<file path="config.mk">
export PLATFORM = asap7
export DESIGN_NAME = hash_accum
export DESIGN_NICKNAME = d
export VERILOG_FILES = /design/src/rtl/hash_pkg.sv /design/src/rtl/hash_mix_round.sv /design/src/rtl/hash_accum.sv
export SDC_FILE = /design/constraint.sdc
export NUM_CORES = 1
export LEC_CHECK = 0
export ABC_AREA = 1
export BUFFER_PORTS_ARGS = -buffer_cell BUFx2_ASAP7_75t_R
export CORE_UTILIZATION = 58
export CORNER = BC
export CTS_CLUSTER_SIZE = 30
export DETAILED_ROUTE_END_ITERATION = 10
export PLACE_DENSITY = 0.86
export SLEW_MARGIN = 15
export SYNTH_ARGS = -nofsm -noshare
export SYNTH_HDL_FRONTEND = slang
export SYNTH_SLANG_ARGS = --single-unit
</file>
<file path="constraint.sdc">
# times in ps, capacitances in fF
create_clock -name clk -period 250 [get_ports clk]
set_input_delay 25 -clock clk [delete_from_list [all_inputs] [get_ports clk]]
set_output_delay 25 -clock clk [all_outputs]
set_load 0.5 [all_outputs]
</file>
<file path="src/rtl/hash_pkg.sv">
// Shared types and constants for the hash accumulator: FSM state encoding,
// default IV/K/rotate amount and a width-generic rotate-left helper.
package hash_pkg;

    typedef enum logic [1:0] {
        StIdle,
        StAbsorb,
        StFinal,
        StHold
    } hash_st_e;

    localparam logic [15:0] DefIv  = 16'hE667;
    localparam logic [15:0] DefK   = 16'h9E37;
    localparam int unsigned DefRot = 5;

    // Rotates the low w bits of x left by r (1 <= r < w <= 64); upper bits return as zero.
    function automatic logic [63:0] rotl(input logic [63:0] x, input int unsigned w,
                                         input int unsigned r);
        logic [63:0] mask;
        logic [63:0] xm;
        mask = (w >= 64) ? '1 : ((64'd1 << w) - 64'd1);
        xm   = x & mask;
        return ((xm << r) | (xm >> (w - r))) & mask;
    endfunction

endpackage

</file>
<file path="src/rtl/hash_mix_round.sv">
// One combinational mix round: next = rotl(state ^ p, ROT) + K, mod 2^STATE_W.
module hash_mix_round
    import hash_pkg::*;
#(
    parameter int unsigned         STATE_W = 16,
    parameter int unsigned         ROT     = DefRot,
    parameter logic [STATE_W-1:0]  K       = STATE_W'(DefK)
) (
    input  logic [STATE_W-1:0] state,
    input  logic [5:0]         p,
    output logic [STATE_W-1:0] next
);

    logic [STATE_W-1:0] mixed;

    always_comb begin
        mixed = state ^ STATE_W'(p);
        next  = STATE_W'(rotl(64'(mixed), STATE_W, ROT)) + K;
    end

endmodule

</file>
<file path="src/rtl/hash_accum.sv">
// Absorbs valid symbol pairs into a hash state, runs blank finalisation rounds and
// holds the digest on a valid/ready handshake. HASH_ACCUM_STALLCNT_EN adds stall_cnt.
module hash_accum
    import hash_pkg::*;
#(
    parameter int unsigned        NUM_PAIRS    = 4,
    parameter int unsigned        FINAL_ROUNDS = 2,
    parameter int unsigned        STATE_W      = 16,
    parameter int unsigned        ROT          = DefRot,
    parameter logic [STATE_W-1:0] IV           = STATE_W'(DefIv),
    parameter logic [STATE_W-1:0] K            = STATE_W'(DefK)
) (
    input  logic               clk,
    input  logic               reset,
    input  logic               start,
    input  logic               valid_in,
    input  logic [2:0]         input0,
    input  logic [2:0]         input1,
    input  logic               digest_ready,
    output logic               busy,
    output logic [STATE_W-1:0] digest,
    output logic               digest_valid
`ifdef HASH_ACCUM_STALLCNT_EN
    ,
    output logic [7:0]         stall_cnt
`endif
);

    localparam int unsigned CntMax = (NUM_PAIRS > FINAL_ROUNDS) ? NUM_PAIRS : FINAL_ROUNDS;
    localparam int unsigned CntW   = $clog2(CntMax + 1);
    localparam logic [CntW-1:0] LastPair  = CntW'(NUM_PAIRS - 1);
    localparam logic [CntW-1:0] LastFinal = CntW'((FINAL_ROUNDS == 0) ? 0 : FINAL_ROUNDS - 1);

    hash_st_e           st_q, st_d;
    logic [STATE_W-1:0] hstate_q, hstate_d;
    logic [CntW-1:0]    cnt_q, cnt_d;
    logic [STATE_W-1:0] digest_q, digest_d;
    logic               busy_q, busy_d;
    logic               digest_valid_q, digest_valid_d;
    logic [5:0]         mix_p;
    logic [STATE_W-1:0] mix_next;

    // Single mix instance: pair symbols while absorbing, zero during finalisation.
    assign mix_p = (st_q == StAbsorb) ? {input1, input0} : 6'd0;

    hash_mix_round #(
        .STATE_W (STATE_W),
        .ROT     (ROT),
        .K       (K)
    ) u_mix (
        .state (hstate_q),
        .p     (mix_p),
        .next  (mix_next)
    );

    always_comb begin
        st_d     = st_q;
        hstate_d = hstate_q;
        cnt_d    = cnt_q;
        digest_d = digest_q;
        unique case (st_q)
            StIdle: begin
                if (start) begin
                    hstate_d = IV;
                    cnt_d    = '0;
                    st_d     = StAbsorb;
                end
            end
            StAbsorb: begin
                if (valid_in) begin
                    hstate_d = mix_next;
                    if (cnt_q == LastPair) begin
                        cnt_d = '0;
                        if (FINAL_ROUNDS == 0) begin
                            st_d     = StHold;
                            digest_d = mix_next;
                        end else begin
                            st_d = StFinal;
                        end
                    end else begin
                        cnt_d = cnt_q + CntW'(1);
                    end
                end
            end
            StFinal: begin
                hstate_d = mix_next;
                if (cnt_q == LastFinal) begin
                    cnt_d    = '0;
                    st_d     = StHold;
                    digest_d = mix_next;
                end else begin
                    cnt_d = cnt_q + CntW'(1);
                end
            end
            StHold: begin
                if (digest_ready) begin
                    st_d = StIdle;
                end
            end
            default: st_d = StIdle;
        endcase
        busy_d         = (st_d != StIdle);
        digest_valid_d = (st_d == StHold);
    end

    always_ff @(posedge clk) begin
        if (reset) begin
            st_q           <= StIdle;
            hstate_q       <= '0;
            cnt_q          <= '0;
            digest_q       <= '0;
            busy_q         <= 1'b0;
            digest_valid_q <= 1'b0;
        end else begin
            st_q           <= st_d;
            hstate_q       <= hstate_d;
            cnt_q          <= cnt_d;
            digest_q       <= digest_d;
            busy_q         <= busy_d;
            digest_valid_q <= digest_valid_d;
        end
    end

    assign busy         = busy_q;
    assign digest       = digest_q;
    assign digest_valid = digest_valid_q;

`ifdef HASH_ACCUM_STALLCNT_EN
    logic [7:0] stall_cnt_q, stall_cnt_d;

    always_comb begin
        stall_cnt_d = stall_cnt_q;
        if (st_q == StIdle && start) begin
            stall_cnt_d = '0;
        end else if (st_q == StAbsorb && !valid_in && stall_cnt_q != 8'hFF) begin
            stall_cnt_d = stall_cnt_q + 8'd1;
        end
    end

    always_ff @(posedge clk) begin
        if (reset) begin
            stall_cnt_q <= '0;
        end else begin
            stall_cnt_q <= stall_cnt_d;
        end
    end

    assign stall_cnt = stall_cnt_q;
`endif

endmodule

</file>
# Word level (Yosys, flattened, before mapping)
# Cells that the tools add are included.
# totals
elab_cells	38
inputBits	11
regBits	39
# op_classes
bitwise	2
n_mux	15
eq_ne	8
reduce_logical	5
add_sub_neg	2
# ops
op	count
one-hot mux 16 bit (3 select lines)	1
two-way mux 16 bit	2
adder 16 bit (second input constant)	1
bitwise OR 16 x 5 -> 16 bit	1
bitwise XOR 16 x 6 -> 16 bit	1
two-way mux 3 bit	4
two-way mux 2 bit	5
one-hot mux 3 bit (3 select lines)	1
one-hot mux 2 bit (4 select lines)	1
== test 2 bit (second input constant)	3
two-way mux 6 bit	1
inequality test 2 bit (second input constant)	2
adder 3 x 1 -> 3 bit (second input constant)	1
== test 3 x 1 -> 1 bit (second input constant)	1
== test 3 x 2 -> 1 bit (second input constant)	1
AND reduction 3 bit	1
nonzero test 3 bit	1
== test 2 x 1 -> 1 bit (second input constant)	1
logical NOT 2 bit	1
AND reduction 2 bit	1
nonzero test 2 bit	1

# Logic depth before layout (Yosys ltp)
# Gate-level depths: netlist (run 1).
# depth
depth_word	7
depth_mapped	10
mapped_depth_nobuf	10

# Modules after synthesis
# Synthesis (run 1) repeated with hierarchy kept, for this count alone.
# hier_totals
hier_cells	291
hier_area_um2	36.086
# modules_own_cells
mod	seq_area_each_um2	n_inst	area_each_um2	cells_each
hash_accum	11.372	1	29.043	235
hash_mix_round	0.000	1	7.042	56

# Worst setup path before layout (run 1)
# OpenSTA, ideal clock, no wires.
# synth_timing
path_kind	register to register
from	reg st_q[0]
to	reg hstate_q[13]
setup_slack_ps	42.2
path_stages_with_launch	10
arrival_ps	193.0
period_less_slack_ps	207.8
path_cell_list	DFFHQNx1 -> INVx3 -> NAND3x1 -> XOR2x2 -> NOR2x2 -> NOR2x2 -> NAND2x2 -> AND2x4 -> XOR2x1 -> AOI21x1
# synth_via
elab_chain_len	7
elab_cells_between_ends	13
# synth_rtl
item	line_no	rtl
start: declaration	hash_accum.sv:34	hash_st_e st_q, st_d;
start signal: assignment	hash_accum.sv:108	st_q <= StIdle;
start signal: assignment	hash_accum.sv:115	st_q <= st_d;
== test 2 x 1 -> 1 bit	hash_accum.sv:44, hash_accum.sv:61	
two-way mux 6 bit	hash_accum.sv:44	assign mix_p = (st_q == StAbsorb) ? {input1, input0} : 6'd0;
bitwise XOR 16 x 6 -> 16 bit	hash_mix_round.sv:17	mixed = state ^ STATE_W'(p);
bitwise OR 16 x 5 -> 16 bit	hash_pkg.sv:23	return ((xm << r) | (xm >> (w - r))) & mask;
adder 16 bit	hash_mix_round.sv:18	next = STATE_W'(rotl(64'(mixed), STATE_W, ROT)) + K;
two-way mux 16 bit	hash_accum.sv:70	if (valid_in) begin
one-hot mux 16 bit (3 select lines)	hash_accum.sv:61	unique case (st_q)
end signal: assignment	hash_accum.sv:116	hstate_q <= hstate_d;
end: declaration	hash_accum.sv:35	logic [STATE_W-1:0] hstate_q, hstate_d;
# Parallel ways exist; a longest one is shown, timed or not. The select of a mux whose other input is x is not followed.
# A chain may end at the register's enable or synchronous reset.

# Final worst setup path (run 1)
# layout_timing
from	reg st_q[0]
to	reg digest_q[13], in the netlist digest[13]
# layout_via
elab_chain_len	5
elab_cells_between_ends	7
# layout_rtl
item	line_no	rtl
== test 2 x 1 -> 1 bit	hash_accum.sv:44	
two-way mux 6 bit	hash_accum.sv:44	
bitwise XOR 16 x 6 -> 16 bit	hash_mix_round.sv:17	
bitwise OR 16 x 5 -> 16 bit	hash_pkg.sv:23	
adder 16 bit	hash_mix_round.sv:18	
end signal: assignment	hash_accum.sv:118	digest_q <= digest_d;
end: declaration	hash_accum.sv:37	logic [STATE_W-1:0] digest_q, digest_d;
# Parallel ways exist; a longest one is shown, timed or not.

==> results.py, run 1 <==
metrics = {
    "status": {
        "status": "finished, final reports clean",
    },
    "synth": {
        "ys_types": 31,
        "syn_area_per_cell_um2": 0.132,
        "synth_area_um2": 30.9,
        "synth.ff_latch_count": 39,
        "yosysSeqAreaShare_pct": 36.8,
        "synth_nets": 245,
        "netlist_instances": 234,
        "synth_warnings": 1,
    },
    "cts": {
        "cts_setup_buffers": 0,
        "cts.sinks": 39,
        "cts-resized-gates": 0,
        "clock-root-buffer": "BUFx2",
        "clock_latency_ps": 40,
        "htree_levels": 2,
        "path_clk_slew_ps": 24,
        "cts_tree": "done",
        "numCtsBuffers": 5,
        "hold_buffers": 0,
        "cts-root-to-sink-buffers": 2,
    },
    "cells_and_area": {
        "drive_gt1_share_pct": 36.6,
        "num_antenna_cells": 0,
        "layout_commonest_cell": "INVx1",
        "area_growth_pct": 12.6,
        "layout_common_cells": "42 x INVx1, 39 x DFFHQNx1, 35 x BUFx2",
        "fin_nets": 275,
    },
    "floorplanning": {
        "core_um2": 50.8,
        "boundaryPins": 29,
        "die_height_um": 9.30,
        "die_area_um2": 86.5,
        "rows": 26,
        "die_w_um": 9.30,
        "start_util_pct": 60.8,
    },
    "critical_path": {
        "r2r-end": "digest[13]",
        "rr_worst_depth": 9,
        "r2r_start": "st_q[0]",
        "cpMostUsedCell": "NOR2x2",
        "slowest_delay_ps": 59,
        "critPathMaxFanout": 5,
        "required_ps": 280,
        "cp_cell_sequence": "INVx3, NAND3x1, XOR2x2, NOR2x2, NOR2x2, NAND2x2, AND2x4, XOR2x1, AOI21x1",
        "cp-start-kind": "flip-flop",
        "critical_path.endpoint_type": "flip-flop",
        "r2r_slack_ps": 32,
        "cpMaxStageDelayCell": "DFFHQNx1",
        "worstSetupPathType": "flip-flop to flip-flop",
        "worstPathArrival_ps": 248,
    },
    "global_routing": {
        "grt_max_degree": 25,
        "grt_pass1_wl_um": 801,
        "overflow": 0,
        "grt.total_usage_pct": 7.29,
        "grt_pass1_vias": 1824,
    },
    "sta": {
        "tightestPinTransition_ps": 90.8,
        "skew_ps": 3.26,
        "setup_viol": 0,
        "timing.slew.headroom_pct": 71.6,
        "tns_ps": 0,
        "period_share_pct": 87.1,
        "min_period_ps": 218,
        "fmax_mhz": 4590,
        "slew_viol_final": 0,
        "rsz0062_at_grt": "false",
        "hold_viol_final": 0,
    },
    "power_and_ir_drop": {
        "ir_drop_v": 0.00324,
        "finalPower_uw": 571,
        "powerDensity_mw_per_mm2": 16400,
        "total_leakage_power_uw": 0.0216,
    },
    "detailed_routing": {
        "drt_iter0_drc": 44,
        "routed_wl_um": 484,
        "first_pass_iters": 2,
        "via_count": 2000,
        "vias_per_cell": 6.31,
        "wl_per_cell_um": 1.53,
        "route.detailed.drc": 0,
        "antenna_left": 0,
    },
    "placed_design": {
        "gp_congestion": 0.492,
        "io_buffer_count": 28,
        "dp_hpwl_um": 368,
    },
    "hold_path": {
        "min_from": "digest_ready",
        "holdPathEnd": "st_q[1]",
        "whs_path_depth": 3,
        "min_path_type": "primary input to flip-flop",
    },
    "run": {
        "drv_cap": 0,
    },
}
## worst max-delay path by stage
stage,from,to,depth (start not counted)
6_report,st_q[0],digest[13],9
5_1_grt,st_q[0],digest[13],9
4_1_cts,st_q[0],digest[13],9
3_5_place_dp,st_q[0],hstate_q[13],9
3_3_place_gp,st_q[0],hstate_q[13],9
2_1_floorplan,st_q[0],hstate_q[13],9
## kinds of logic after synthesis
| kind of cell | synth area share, % |
|---|---|
| and+or+nand+nor | 16.4 |
| buffers and inverters | 9.63 |
| DFF | 36.8 |
| xor gates and xnor gates | 10.0 |
| AOI/OAI and AO/OA | 27.1 |
## layout make-up
class	instances	area [µm²]
repair buffers	33	2.54
well taps	52	1.52
inverters	44	2.06
flip-flops and latches	39	11.4
multi-input cells	141	16.5
clock buffers	8	0.744
fillers	258	16.0
## registers in the layout (all words and copies together), names as in the netlist
name,count
digest,16
hstate_q,16
cnt_q,3
st_q,2
busy,1
digest_valid,1
## through the flow
step                      instance area, µm²  instances  utilization [%]  hold WS [ps]  worst slack [ps]
after floorplan                         30.9        234                -          34.1              42.2
after global placement                  34.0        309             67.0          36.0              36.8
after detailed placement                34.0        309             67.0          36.2              33.3
after CTS                               34.8        317             68.5          5.36              33.7
after global routing                    34.8        317             68.5          4.36              26.7
final                                   34.8        317             68.5          6.15              32.2
## power breakdown
part	internal [µW]	leakage [µW]	switching, µW
registers	252	0.00634	14.5
logic	75.6	0.0147	88.4
clock network	64.1	0.000533	76.8
## Yosys cell counts, drive strengths merged
| library cell | number | area [µm²] |
|---|---|---|
| DFFHQN | 39 | 11.4 |
| XNOR2 | 3 | 0.510 |
| XOR2 | 16 | 2.58 |
| NOR2 | 10 | 1.05 |
| AO21 | 23 | 2.01 |
| OR2 | 2 | 0.175 |
| NAND2 | 12 | 1.22 |
| BUF | 10 | 0.919 |
| NOR3 | 1 | 0.292 |
| INV | 44 | 2.06 |
| OR3 | 1 | 0.0875 |
| NAND3 | 4 | 0.642 |
| OA22 | 1 | 0.146 |
| AOI221 | 5 | 1.02 |
| AND3 | 1 | 0.0875 |
| AOI21 | 25 | 2.92 |
| AO221 | 1 | 0.146 |
| OAI21 | 3 | 0.350 |
| AND2 | 13 | 1.20 |
| OA21 | 15 | 1.53 |
| AND5 | 1 | 0.117 |
| OR4 | 2 | 0.204 |
| AO22 | 2 | 0.262 |
## worst max-delay path, delay by kind of cell, from the launching register on
family / cells / cell delay [ps]
compound gates: 1 / 10
buf+inv: 1 / 16
simple gates: 5 / 71
flops: 1 / 59
xor+xnor: 2 / 50
## metal layers
| metal | vias to the layer above | global-route usage [%] | routed length [µm] | part of all wire, % |
|---|---|---|---|---|
| M1 | 804 | - | - | - |
| M2 | 1082 | 15.5 | 189 | 39 |
| M3 | 87 | 14.4 | 241 | 50 |
| M4 | 27 | 2.53 | 35 | 7.2 |
| M5 | 0 | 3.08 | 18 | 3.7 |
| M6 | 0 | 0 | 0 | 0 |
| M7 | - | 0 | 0 | 0 |
Power figures use the tool's default switching activity.
==> inputs of run 2 (changes only) <==
--- a/config.mk
+++ b/config.mk
@@ -11,7 +11,7 @@
 export CORNER = BC
 export CTS_CLUSTER_SIZE = 30
 export DETAILED_ROUTE_END_ITERATION = 10
-export PLACE_DENSITY = 0.86
+export PLACE_DENSITY = 0.81
 export SLEW_MARGIN = 15
 export SYNTH_ARGS = -nofsm -noshare
 export SYNTH_HDL_FRONTEND = slang
==> run 2 against run 1 <==
  * Sequential cell count is the same
  * Hold slack lost 0.59 ps
  * Critical endpoint unchanged
  * Largest cell class unchanged
  * Power is essentially flat
  * Global-route usage grew 0.18 points
  * Worst setup slack gained 0.14 ps
  * Register-to-register slack is essentially flat
  * Critical path depth is the same
  * Combinational power is essentially flat
  * Routed wire length grew 1.4%
  * Final cell count is the same
  * Design area shrank 0.17%
  * Clock power is essentially flat
==> results.py, run 2 (synthesized netlist as in run 1, its figures left out) <==
metrics = {
    "critical_path": {
        "worstSetupPathType": "flip-flop to flip-flop",
        "critical_path.endpoint_type": "flip-flop",
        "rr_worst_depth": 9,
        "required_ps": 279,
        "r2r-end": "digest[13]",
        "cp-start-kind": "flip-flop",
        "cpMostUsedCell": "NOR2x2",
        "cp_cell_sequence": "INVx3, NAND3x1, XOR2x2, NOR2x2, NOR2x2, NAND2x2, AND2x4, XOR2x1, AOI21x1",
        "worstPathArrival_ps": 247,
        "cpMaxStageDelayCell": "DFFHQNx1",
        "critPathMaxFanout": 5,
        "r2r_start": "st_q[0]",
        "r2r_slack_ps": 32,
        "slowest_delay_ps": 59,
    },
    "placed_design": {
        "dpl_cell_area_um2": 34.0,
        "io_buffer_count": 28,
        "dp_hpwl_um": 374,
        "gp_congestion": 0.491,
    },
    "detailed_routing": {
        "drt_iter0_drc": 36,
        "routed_wl_um": 491,
        "first_pass_iters": 2,
        "wl_m3_um": 246,
        "route.detailed.drc": 0,
        "vias_per_cell": 6.16,
        "antenna_left": 0,
        "wl_per_cell_um": 1.55,
        "m4WireLength_um": 36,
        "wl_m2_um": 190,
        "via_count": 1952,
    },
    "sta": {
        "setup_viol": 0,
        "skew_ps": 3.36,
        "slew_viol_final": 0,
        "min_period_ps": 218,
        "hold_viol_final": 0,
        "rsz0062_at_grt": "false",
        "tns_ps": 0,
        "tightestPinTransition_ps": 92.1,
        "timing.slew.headroom_pct": 71.2,
        "fmax_mhz": 4590,
        "period_share_pct": 87.1,
    },
    "floorplanning": {
        "boundaryPins": 29,
        "die_height_um": 9.30,
        "core_um2": 50.8,
        "die_area_um2": 86.5,
        "die_w_um": 9.30,
        "rows": 26,
        "start_util_pct": 60.8,
    },
    "cells_and_area": {
        "nFillCells": 279,
        "seq_area_um2": 11.4,
        "multi_input_area_um2": 16.5,
        "fin_nets": 275,
        "area_growth_pct": 12.4,
        "layout_common_cells": "42 x INVx1, 39 x DFFHQNx1, 35 x BUFx2",
        "drive_gt1_share_pct": 36.6,
        "num_antenna_cells": 0,
        "final_area_um2": 34.7,
        "layout_commonest_cell": "INVx1",
    },
    "cts": {
        "clock-root-buffer": "BUFx2",
        "cts-root-to-sink-buffers": 2,
        "cts_tree": "done",
        "hold_buffers": 0,
        "cts_setup_buffers": 0,
        "cts.sinks": 39,
        "clock_latency_ps": 39,
        "path_clk_slew_ps": 25,
        "numCtsBuffers": 5,
        "htree_levels": 2,
        "cts-resized-gates": 0,
    },
    "hold_path": {
        "holdPathEnd": "st_q[1]",
        "whs_path_depth": 3,
        "min_path_type": "primary input to flip-flop",
        "min_from": "digest_ready",
    },
    "global_routing": {
        "grt.total_usage_pct": 7.47,
        "grt_pass1_vias": 1897,
        "grt_pass1_wl_um": 836,
        "overflow": 0,
        "grt_max_degree": 25,
    },
    "power_and_ir_drop": {
        "ir_drop_v": 0.00368,
        "powerDensity_mw_per_mm2": 16500,
        "finalPower_uw": 571,
        "total_leakage_power_uw": 0.0215,
    },
    "status": {
        "status": "finished, final reports clean",
    },
    "run": {
        "drv_cap": 0,
    },
}
-- run 2: changes by cell type in the layout (fill, tap and decap cells not counted) --
cell / previous run / this run
BUFx3: 4 / 5
BUFx6f: 1 / 0
-- run 2: area by class of cell --
cell class / instances / area share (%)
multi-input cells: 141 / 47.7
repair buffers: 33 / 7.14
well taps: 52 / 4.37
flip-flops and latches: 39 / 32.8
inverters: 44 / 5.92
clock buffers: 8 / 2.14
-- run 2: metrics by stage --
step,setup slack (ps),hold slack [ps],std cells,util (%)
after CTS,32.0,4.51,317,68.3
final,32.4,5.56,317,68.3
after global placement,37.0,36.1,309,66.9
after detailed placement,33.4,37.4,309,66.9
after global routing,24.2,3.57,317,68.3
after floorplan,42.2,34.1,234,-
-- run 2: how the worst max path moves through the flow --
stage,start,end,slack (ps),depth (start not counted)
after floorplan,st_q[0],hstate_q[13],42,9
after global placement,st_q[0],hstate_q[13],37,9
after detailed placement,st_q[0],hstate_q[13],33,9
after CTS,st_q[0],digest[13],32,9
after global routing,st_q[0],digest[13],24,9
final,st_q[0],digest[13],32,9
-- run 2: where the power goes --
group	leakage [µW]	switching (µW)	internal [µW]
Clock	0.000533	76.6	64.2
Combinational	0.0146	89.0	75.1
Sequential	0.00634	14.3	252
Total	0.0215	180	391
-- run 2: worst max-delay path, delay by kind of cell, from the launching register on --
family | cells | cell delay [ps]
XOR/XNOR | 2 | 50
AO/OA/AOI/OAI | 1 | 10
flip-flops | 1 | 59
buffers and inverters | 1 | 16
AND/OR/NAND/NOR | 5 | 72
-- run 2: layer usage --
layer / track usage [%] / part of all wire [%] / vias to the layer above
M7: 0 / 0 / -
M1: - / - / 806
M6: 0 / 0 / 0
M5: 2.30 / 3.5 / 0
M4: 2.58 / 7.3 / 23
M2: 16.1 / 39 / 1046
M3: 15.3 / 50 / 77
==> inputs of run 3 (changes only) <==
--- a/config.mk
+++ b/config.mk
@@ -7,12 +7,13 @@
 export LEC_CHECK = 0
 export ABC_AREA = 1
 export BUFFER_PORTS_ARGS = -buffer_cell BUFx2_ASAP7_75t_R
-export CORE_UTILIZATION = 58
+export CORE_UTILIZATION = 30
 export CORNER = BC
 export CTS_CLUSTER_SIZE = 30
 export DETAILED_ROUTE_END_ITERATION = 10
-export PLACE_DENSITY = 0.81
 export SLEW_MARGIN = 15
 export SYNTH_ARGS = -nofsm -noshare
 export SYNTH_HDL_FRONTEND = slang
+export SYNTH_HIERARCHICAL = 1
+export SYNTH_MINIMUM_KEEP_SIZE = 0
 export SYNTH_SLANG_ARGS = --single-unit
==> run 3 against run 2 <==
  * Worst setup slack worse by 18 ps
  * Global-route usage is 2.9 points lower
  * Combinational power is 32% higher
  * Clock skew is 1.1 ps lower
  * Area after synthesis is 17% higher
  * Sequential power is 4% lower
  * Clock power is 54% higher
  * Die area is 94% higher
  * Final cell count is 26% higher
  * Hold slack worse by 2.4 ps
  * Critical endpoint is now hstate_q[9]
  * Largest power group unchanged
  * Highest routed layer unchanged
==> results.py, run 3 <==
metrics = {
    "global_routing": {
        "grt_pass1_vias": 2175,
        "grt_pass1_wl_um": 984,
        "grt_max_degree": 33,
        "overflow": 0,
        "grt.total_usage_pct": 4.54,
    },
    "synth": {
        "synth_area_um2": 36.1,
        "ys_async_sr_fraction_pct": 0,
        "synth_simple_gate_area_share_pct": 17.1,
        "synth_fa_ha_area_share_pct": 0,
        "netlist_instances": 291,
        "syn_area_per_cell_um2": 0.124,
        "synth_common_cells": "64 x INVx1, 43 x AOI21x1, 43 x OAI21x1, 39 x DFFHQNx1, 14 x NAND2x1",
        "synthTopCellsByArea": "DFFHQNx1 32%, AOI21x1 14%, OAI21x1 14%",
        "synth_largest_area_cell": "DFFHQNx1",
        "synth_xor_area_share_pct": 9.54,
        "synth_comb_area_leader": "compound AO/OA/AOI/OAI gates",
        "synth_warnings": 33,
        "synth_nets": 302,
        "synth.most_common_cell": "INVx1",
        "yosysSeqAreaShare_pct": 31.5,
        "synth.ff_latch_count": 39,
        "synth_flop_cell": "DFFHQNx1",
        "synth_compound_area_share_pct": 28.6,
        "synth.top_cell.area_share_pct": 31.5,
        "ys_types": 26,
    },
    "detailed_routing": {
        "wl_per_cell_um": 1.43,
        "wl_m2_um": 231,
        "antenna_left": 0,
        "top_layer_used": "M5",
        "drt_iter0_drc": 66,
        "wl_m3_um": 285,
        "vias_per_cell": 5.46,
        "route.detailed.drc": 0,
        "first_pass_iters": 3,
        "via_count": 2183,
        "routed_wl_um": 573,
        "m4WireLength_um": 32,
    },
    "sta": {
        "hold_slack_ps": 3.12,
        "setup_viol": 0,
        "slew_viol_final": 0,
        "hold_viol_final": 0,
        "skew_ps": 2.21,
        "min_period_ps": 235,
        "fmax_mhz": 4250,
        "timing.slew.headroom_pct": 74.3,
        "tightestPinTransition_ps": 82.3,
        "tns_ps": 0,
        "rsz0062_at_grt": "false",
        "period_share_pct": 94.1,
    },
    "floorplanning": {
        "boundaryPins": 29,
        "die_height_um": 13.0,
        "die_w_um": 13.0,
        "die_area_um2": 168,
        "start_util_pct": 30.6,
        "core_um2": 118,
        "rows": 40,
    },
    "cells_and_area": {
        "post-route-util_pct": 34.7,
        "area_growth_pct": 13.2,
        "layout_common_cells": "64 x INVx1, 43 x OAI21x1, 43 x AOI21x1",
        "num_antenna_cells": 0,
        "fin_nets": 330,
        "final_area_um2": 40.8,
        "drive_gt1_share_pct": 28.1,
        "layout_commonest_cell": "INVx1",
    },
    "cts": {
        "cts.sinks": 39,
        "clock-root-buffer": "BUFx4",
        "path_clk_slew_ps": 18,
        "cts_setup_buffers": 0,
        "cts-root-to-sink-buffers": 2,
        "cts_tree": "done",
        "numCtsBuffers": 5,
        "clock_latency_ps": 42,
        "cts-resized-gates": 0,
        "htree_levels": 2,
    },
    "power_and_ir_drop": {
        "ir_drop_v": 0.00398,
        "powerDensity_mw_per_mm2": 16900,
        "pwr-share-comb_pct": 31.4,
        "clkPwrFrac_pct": 31.5,
        "swShare_pct": 31.9,
        "total_leakage_power_uw": 0.0250,
        "power.internal_uw": 469,
        "pwr-share-seq_pct": 37.1,
        "p_sw_uw": 220,
    },
    "placed_design": {
        "io_buffer_count": 28,
        "gp_congestion": 0.553,
        "dp_hpwl_um": 459,
        "dpl_cell_area_um2": 39.5,
    },
    "critical_path": {
        "cp-start-kind": "flip-flop",
        "worstPathArrival_ps": 268,
        "r2r_start": "st_q[0]",
        "cpMaxStageDelayCell": "DFFHQNx1",
        "critPathMaxFanout": 11,
        "cpMostUsedCell": "XOR2x2",
        "crit_path_start": "st_q[0]",
        "slowest_delay_ps": 45,
        "critical_path.endpoint_type": "flip-flop",
        "crit_buf_inv": 2,
        "cp_top_family": "simple AND/OR/NAND/NOR gates",
        "worstSetupPathType": "flip-flop to flip-flop",
        "required_ps": 282,
        "cp_cell_sequence": "INVx2, AND3x1, XOR2x2, NAND3x1, NOR2x2, XOR2x2, INVx1, AND2x2, AOI21x1",
    },
    "run": {
        "drv_cap": 0,
    },
    "hold_path": {
        "min_from": "reset",
        "min_path_type": "primary input to flip-flop",
    },
    "status": {
        "status": "finished, final reports clean",
    },
}
[run 3: cell types whose count changed after synthesis, sizes merged, moves of 7 or more]
cell / delta
AND3: +7
OA21: -13
AO21: -22
AOI21: +18
INV: +26
OAI21: +40
[run 3: layer usage]
metal,vias to the layer above,global-route usage (%)
M3,66,9.33
M2,1153,9.96
M1,940,-
M5,0,1.33
M6,0,0
M7,-,0
M4,24,1.46
[run 3: worst paths after layout]
path,endpoint,slack [ps],cells past startpoint
worst min register to register,digest[11],46,3
worst max-delay path,hstate_q[9],15,9
worst min-delay path,cnt_q[1],3,3
worst max register to register,hstate_q[9],15,9
[run 3: final cells by class]
class,instances,area [µm²]
inverter,70,3.15
clock buffer,8,1.25
multi-input combinational,169,19.9
tap,80,2.33
fill,594,77.0
timing repair buffer,34,2.78
sequential,39,11.4
[run 3: kinds of logic (layout without fill, tap and decap cells)]
family,after synthesis,in the layout
AO/OA/AOI/OAI,89,89
buffers and inverters,83,112
flip-flops,39,39
AND/OR/NAND/NOR,59,59
XOR/XNOR,21,21
[run 3: power groups by stage]
stage / clock network (µW) / logic (µW) / registers, µW
after CTS: 220 / 218 / 256
final: 217 / 217 / 256
after global routing: 227 / 228 / 256
after floorplan: 0 / 203 / 264
after detailed placement: 0 / 218 / 264
after global placement: 0 / 217 / 264
[run 3: timing repair]
action,4_1_cts,5_1_grt
endpoints found under the hold margin,2,0
setup endpoints to repair,0,0
hold buffers,1,0
[run 3: stage by stage]
| stage | cells | total power [µW] | worst slack (ps) |
|---|---|---|---|
| 6_report | 400 | 689 | 14.8 |
| 5_1_grt | 400 | 711 | 7.17 |
| 4_1_cts | 400 | 695 | 15.8 |
| 3_5_place_dp | 391 | 482 | 14.9 |
| 3_3_place_gp | 391 | 481 | 17.7 |
| 2_1_floorplan | 291 | 467 | 22.5 |
[run 3: worst register-to-register path: cells and delay by family (launching register included)]
kind	cells	stage delay (ps)
AND/OR/NAND/NOR	4	88
XOR/XNOR	2	54
flip-flops	1	45
buffers and inverters	2	31
AO/OA/AOI/OAI	1	8
